<file path="src/rtl/regfile_write_arbiter_if.sv">
// regfile_write_arbiter_if: request/ack handshake and register-bank write bus of the write arbiter
interface regfile_write_arbiter_if #(
  parameter int WIDTH = 64,
  parameter int NREQ = 3,
  parameter int NREG = 16,
  parameter int AW = 4
);
  logic [NREQ-1:0] req;
  logic [NREQ-1:0] ack;
  logic [NREQ*AW-1:0] req_addr;
  logic [NREQ*WIDTH-1:0] req_data;
  logic flush;
  logic [NREG-1:0] wr;
  logic [WIDTH-1:0] D;
  logic bank_clr;
  logic addr_err;
  modport master(output req, req_addr, req_data, flush, input ack, wr, D, bank_clr, addr_err);
  modport slave(input req, req_addr, req_data, flush, output ack, wr, D, bank_clr, addr_err);
endinterface

</file>
<file path="src/rtl/regfile_write_arbiter.sv">
// regfile_write_arbiter: round-robin arbiter sharing the register-bank write path among execution units
module regfile_write_arbiter #(
  parameter int WIDTH = 64,
  parameter int NREQ = 3,
  parameter int NREG = 16,
  parameter int AW = 4
) (
  input logic clk,
  input logic clr,
  regfile_write_arbiter_if.slave b
);
  localparam int PW = NREQ > 1 ? $clog2(NREQ) : 1;
  logic [PW-1:0] ptr, w, j;
  logic hit, grant;
  logic [AW-1:0] a;
  logic [WIDTH-1:0] d;
  // scan from farthest to nearest so the nearest requester after ptr wins
  always_comb begin
    w = ptr;
    j = '0;
    hit = 1'b0;
    for (int k = NREQ; k >= 1; k--) begin
      j = PW'((int'(ptr) + k) % NREQ);
      if (b.req[j]) begin
        w = j;
        hit = 1'b1;
      end
    end
  end
  always_comb begin
    a = '0;
    d = '0;
    for (int i = 0; i < NREQ; i++)
      if (PW'(i) == w) begin
        a = b.req_addr[i*AW +: AW];
        d = b.req_data[i*WIDTH +: WIDTH];
      end
  end
  assign grant = hit && !clr && !b.flush;
  assign b.ack = grant ? NREQ'(1) << w : '0;
  always_ff @(posedge clk)
    if (clr) begin
      ptr <= PW'(NREQ - 1);
      b.wr <= '0;
      b.D <= '0;
      b.bank_clr <= 1'b0;
      b.addr_err <= 1'b0;
    end else begin
      b.bank_clr <= b.flush;
      b.wr <= grant && int'(a) < NREG ? NREG'(1) << a : '0;
      b.addr_err <= grant && int'(a) >= NREG;
      if (grant) begin
        ptr <= w;
        b.D <= d;
      end
    end
endmodule

</file>
<file path="src/flat_wrapper.sv">
// flat-port wrapper written by rule: the top's interface ports become plain ports
module regfile_write_arbiter_flat 
#(
  parameter int WIDTH = 64,
  parameter int NREQ = 3,
  parameter int NREG = 16,
  parameter int AW = 4
)
  (clk, clr, b_req, b_req_addr, b_req_data, b_flush, b_ack, b_wr, b_D, b_bank_clr, b_addr_err);
  regfile_write_arbiter_if #(.WIDTH(WIDTH), .NREQ(NREQ), .NREG(NREG), .AW(AW)) b_i ();
  input logic clk;
  input logic clr;
  input wire logic [$bits(b_i.req)-1:0] b_req;
  input wire logic [$bits(b_i.req_addr)-1:0] b_req_addr;
  input wire logic [$bits(b_i.req_data)-1:0] b_req_data;
  input wire logic [$bits(b_i.flush)-1:0] b_flush;
  output wire logic [$bits(b_i.ack)-1:0] b_ack;
  output wire logic [$bits(b_i.wr)-1:0] b_wr;
  output wire logic [$bits(b_i.D)-1:0] b_D;
  output wire logic [$bits(b_i.bank_clr)-1:0] b_bank_clr;
  output wire logic [$bits(b_i.addr_err)-1:0] b_addr_err;
  assign b_i.req = b_req;
  assign b_i.req_addr = b_req_addr;
  assign b_i.req_data = b_req_data;
  assign b_i.flush = b_flush;
  assign b_ack = b_i.ack;
  assign b_wr = b_i.wr;
  assign b_D = b_i.D;
  assign b_bank_clr = b_i.bank_clr;
  assign b_addr_err = b_i.addr_err;
  regfile_write_arbiter #(.WIDTH(WIDTH), .NREQ(NREQ), .NREG(NREG), .AW(AW)) u_core (.clk(clk), .clr(clr), .b(b_i));
endmodule
</file>
<file path="config.mk">
export PLATFORM = asap7
export DESIGN_NAME = regfile_write_arbiter_flat
export DESIGN_NICKNAME = d
export VERILOG_FILES = /design/src/rtl/regfile_write_arbiter_if.sv /design/src/rtl/regfile_write_arbiter.sv /design/src/flat_wrapper.sv
export SDC_FILE = /design/constraint.sdc
export NUM_CORES = 1
export LEC_CHECK = 0
export ABC_AREA = 1
export BUFFER_PORTS_ARGS = -buffer_cell BUFx4_ASAP7_75t_R
export CORE_ASPECT_RATIO = 2
export CORE_MARGIN = 2
export CORE_UTILIZATION = 49
export CORNER = TC
export CTS_BUF_LIST = BUFx2_ASAP7_75t_R
export DETAILED_ROUTE_END_ITERATION = 16
export PLACE_DENSITY_LB_ADDON = 0.15
export SLEW_MARGIN = 10
export SYNTH_ARGS = -nofsm -noshare
export SYNTH_HDL_FRONTEND = slang
export SYNTH_SLANG_ARGS = --single-unit
</file>
<file path="constraint.sdc">
# times in ps, capacitances in fF
create_clock -name clk -period 420 [get_ports clk]
set_input_delay 21 -clock clk [delete_from_list [all_inputs] [get_ports clk]]
set_output_delay 21 -clock clk [all_outputs]
set_load 2 [all_outputs]
</file>
== After elaboration in Yosys (flattened, before gate mapping) ==
Index checks and enable logic that the tools add are counted.
Word-level totals
  word-level logic and storage cells: 43
  register bits after elaboration: 83
  input bits: 210
Cells by class
  equality and inequality tests: 2
  $lt $le $gt $ge: 3
  reductions and logical operators: 6
  div/mod/pow operators: 3
  mux-type cells: 19
  $add $sub $neg: 3
  shift-type cells: 2
  bitwise gates (word level): 1
Operators with widths (count)
  $mux W64: 3
  $mod A32 B3 Y32 const B: 3
  $shl A1 B4 Y16 const A: 1
  $mux W4: 3
  $lt A2 B3 Y1 const B: 3
  $add A2 B2 Y3 const B: 2
  $bmux W1 S2: 3
  $mux W1: 6
  $mux W2: 3
  $add A2 B1 Y3 const B: 1
  $mux W3: 1
  $shl A1 B2 Y3 const A: 1
  $eq A1 B2 Y1 const A: 1
  $eq A2 B2 Y1 const A: 1
  $logic_and A1 B1 Y1: 2
  $logic_not A1 Y1: 2
  $logic_not A2 Y1: 1
  $reduce_or A2 Y1: 1
  $not A1 Y1: 1

== Longest topological paths before layout ==
  word-level depth: 12
  gate-level depth with buffers: 13
  mapped depth without buffers: 12

== Worst setup path before layout ==
Ideal clock, no wire load.
  kind: reg2reg
  from: register u_core.ptr[0]
  to: register u_core.b.wr[12] (netlist name)
  path slack: 58.4 ps
  cell stages (with the launch flop): 13
  period minus slack after synthesis: 361.6 ps
  required time: 398.4 ps
  path buffers: 1
  arrival: 340.0 ps
  path through: DFFHQNx1 BUFx6f NOR2x2 INVx1 AOI21x1 NOR2x1 NAND3x2 NAND2x1 NOR2x2 NAND2x1 NAND3x2 INVx4 NOR3x1
On the way
  cells in the longest elaborated chain, start to end: 12
  elaborated cells on any way between the ends: 29
  those cells by class: add/sub: 3; div: 3; eq/ne: 2; shift: 1; mux: 15; bitwise: 1; reduce/logical: 4
RTL lines
  start: declaration: line regfile_write_arbiter.sv:13  | logic [PW-1:0] ptr, w, j;
  start signal: assignment: line regfile_write_arbiter.sv:43  | ptr <= PW'(NREQ - 1);
  start signal: assignment: line regfile_write_arbiter.sv:53  | ptr <= w;
  $add A2 B2 Y3: line regfile_write_arbiter.sv:23  | j = PW'((int'(ptr) + k) % NREQ);
  $mod A32 B3 Y32: line regfile_write_arbiter.sv:23
  $bmux W1 S2: line regfile_write_arbiter.sv:24  | if (b.req[j]) begin
  $mux W1 (not written as such): line regfile_write_arbiter.sv:24
  $mux W2 (3 in series): line regfile_write_arbiter.sv:24
  $logic_not A2 Y1: line regfile_write_arbiter.sv:34  | if (PW'(i) == w) begin
  $mux W4 (3 in series): line regfile_write_arbiter.sv:34
  $shl A1 B4 Y16: line regfile_write_arbiter.sv:50  | b.wr <= grant && int'(a) < NREG ? NREG'(1) << a : '0;
Several ways; a longest one is shown, not always the timed one. The select of a mux whose other input is x is not followed.
A chain may end at the register's enable or synchronous reset.

== Worst setup path after layout ==
  from: register u_core.ptr[0]
  to: register u_core.b.D[38] (netlist name)
On the way
  cells in the longest elaborated chain, start to end: 11
  elaborated cells on any way between the ends: 26
  those cells by class: add/sub: 3; div: 3; eq/ne: 2; mux: 15; reduce/logical: 3
RTL lines (line)
  $add A2 B2 Y3: regfile_write_arbiter.sv:23
  $mod A32 B3 Y32: regfile_write_arbiter.sv:23
  $bmux W1 S2: regfile_write_arbiter.sv:24
  $mux W1 (not written as such): regfile_write_arbiter.sv:24
  $mux W2 (3 in series): regfile_write_arbiter.sv:24
  $logic_not A2 Y1: regfile_write_arbiter.sv:34
  $mux W64 (3 in series): regfile_write_arbiter.sv:34
Several ways; a longest one is shown, not always the timed one. The select of a mux whose other input is x is not followed.

==> results.cfg <==
[setup_path]
crit_chain = BUFx6f -> INVx3 -> NAND3x1 -> NAND2x2 -> NOR2x2 -> AOI21x1 -> BUFx6f -> NAND3x2 -> INVx1 -> BUFx4f -> AO22x1 -> BUFx2 -> OA21x2 -> BUFx2
crit_path_start_kind = register
slowest_delay_ps = 71
worstReg2RegStart = u_core.ptr[0]
cp.required_ps = 478
critical_path_class = register to register
worstSetupStartpoint = u_core.ptr[0]
crit_fanout = 26
worstPathArrival_ps = 464
end_kind = register
slowest_stage = DFFHQNx2

[placement]
place.gp.congestion = 0.5877
hpwl_um = 2105
portBuffers = 293
pre_cts_ws_ps = 4.288
placed_cell_area_um2 = 105.6
dp_cells = 981

[clock_network]
cts_root_buffer = BUFx2
numCtsBuffers = 9
insertion_delay_ps = 69
path_clk_slew_ps = 46
htreeDepth = 3
cts_buffer_depth = 2
cts_tree = done
cts_sinks = 83

[yosys]
syn-num-nets = 804
synth_top_area_cell = DFFHQNx1
async_flop_share = 0
yosys-top-cells-area = DFFHQNx1, AO21x1, INVx1
syn_inst = 594
synth_cell_types = 32
syn-cell-area_um2 = 73.75
synth_flop_cell = DFFHQNx1
ys_ff_latch = 83
seq_area_frac_synth = 0.3282
synth_top_area_frac = 0.3282
synth_area_per_cell_um2 = 0.1242
yosysWarnings = 1

[finish]
final_common_cell = BUFx4
final_nets = 1289
antennaDiodeCount = 0
final_cell_mix = BUFx4, BUFx2, INVx1
area_delta_synth_final_pct = 66.86
final_area_um2 = 123.1
ff_latch_area_um2 = 24.23
final_cell_count_no_fill = 1210
fill_cells = 573
multiInputGateArea_um2 = 41.63
drive_gt1_frac = 0.5627

[hold_path]
holdCritStartpoint = b_req_data[123]
hold_path.class = input pin to register

[timing]
slew_viol_final = 0
fin_tns_setup_ps = 0
final.period_utilization = 0.9681
worst_pin_slew_ps = 152.5
finClkSkew_ps = 4.771
slew_headroom = 0.5235
finalHoldViolations = 0
post-route-min-period_ps = 406.6
setup_ws_ps = 13.40
fin_hold_ws_ps = 6.240
setup_viol = 0
fmax_ghz = 2.459

[floorplanning]
ios = 295
start_util = 0.5049
dieHeight_um = 21.35
die_area_um2 = 270.6
rows = 63
die_x_um = 12.67
coreArea_um2 = 146.0

[drt]
wl_um = 3013
viasPerCell = 6.684
postRouteAntennaNets = 0
via_count = 8088
avgRoutedWirePerCell_um = 2.490
drtIter0Drc = 165
dr.pass1.iters = 4
drc = 0

[run_status]
status = complete, no violations

[grt]
grt_overflow = 0
grt_max_degree = 48
grt_use_total = 0.1289
grt_pass1_vias = 7902
grt_pass1_wl_um = 4356

[power]
peakVddDrop_v = 0.003331
power_density_nw_per_um2 = 7345
power_leakage_nw = 115.3

[job]
maxCapViolations = 0
## report_power, final
part | switching [W] | leakage, nW | total, W | internal (W)
Combinational | 0.000242 | 95.3 | 0.000492 | 0.000250
Sequential | 0.0000139 | 18.7 | 0.000292 | 0.000278
Clock | 0.0000889 | 1.24 | 0.000120 | 0.0000308
Total | 0.000345 | 115 | 0.000904 | 0.000559
## stage by stage
step           total power [W]    util
6_report             0.0009039  0.8426
5_1_grt              0.0009292  0.8426
4_1_cts              0.0008840  0.8314
3_5_place_dp         0.0007101  0.7228
3_3_place_gp         0.0007039  0.7228
2_1_floorplan        0.0005735       -
## cell families (layout without fill, tap and decap cells)
logic type	count (synthesis)	after routing	share of synthesized area
DFF	83	83	0.3282
other	1	1	0.0005931
AOI/OAI and AO/OA	234	234	0.3679
and+or+nand+nor	128	128	0.1940
buffers and inverters	148	638	0.1093
## cell type report
class                           count  share of cell area
Clock buffer                       10            0.005924
Clock inverter                      6            0.004028
Inverter                          102             0.03756
Multi-Input combinational cell    362              0.3383
Sequential cell                    83              0.1969
Tap cell                          126             0.02986
Tie cell                            1           0.0003555
Timing Repair Buffer              520              0.3871
## metal layers
layer / routed length (µm) / GRT usage / vias up
M1: - / - / 2994
M7: 4 / 0.001658 / -
M3: 1498 / 0.2748 / 706
M5: 309 / 0.07907 / 2
M2: 812 / 0.2112 / 4162
M4: 388 / 0.06292 / 222
M6: 1 / 0.0004535 / 2
## synth_stat cells, types with 12 or more instances
cell type  count
BUFx2         43
INVx1         98
AND3x1        18
DFFHQNx1      83
NOR3x1        18
AO21x1        79
NOR2x1        12
AOI21x1       15
AO22x1        28
OR3x1         19
AOI221x1      13
OAI21x1       32
OA21x2        35
NAND2x1       28
## flip-flops by register name, summed over array words and instances (netlist names)
| name | cells |
|---|---|
| u_core.b.wr | 16 |
| u_core.b.D | 64 |
| u_core.b.bank_clr | 1 |
| u_core.ptr | 2 |
## worst paths after layout
check              endpoint  slack (ps)  cells after the start
min reg2reg  u_core.b.D[29]          52                      1
max          u_core.b.D[38]          13                     14
min          u_core.b.D[59]           6                      5
max reg2reg  u_core.b.D[38]          13                     14
## what timing repair did
item                       4_1_cts  5_1_grt
hold endpoints to repair        65        5
hold buffers                   193        7
resized for setup                3       11
pin swaps                        0        3
setup buffers                    4        9
setup endpoints to repair       10       38
## critical path, delay by kind of cell, from the launching register on
kind | cells | cell delay (ps)
buffers and inverters | 7 | 164
and+or+nand+nor | 4 | 75
AOI/OAI and AO/OA | 3 | 74
DFF | 1 | 71
(Power assumes the default switching activity.)
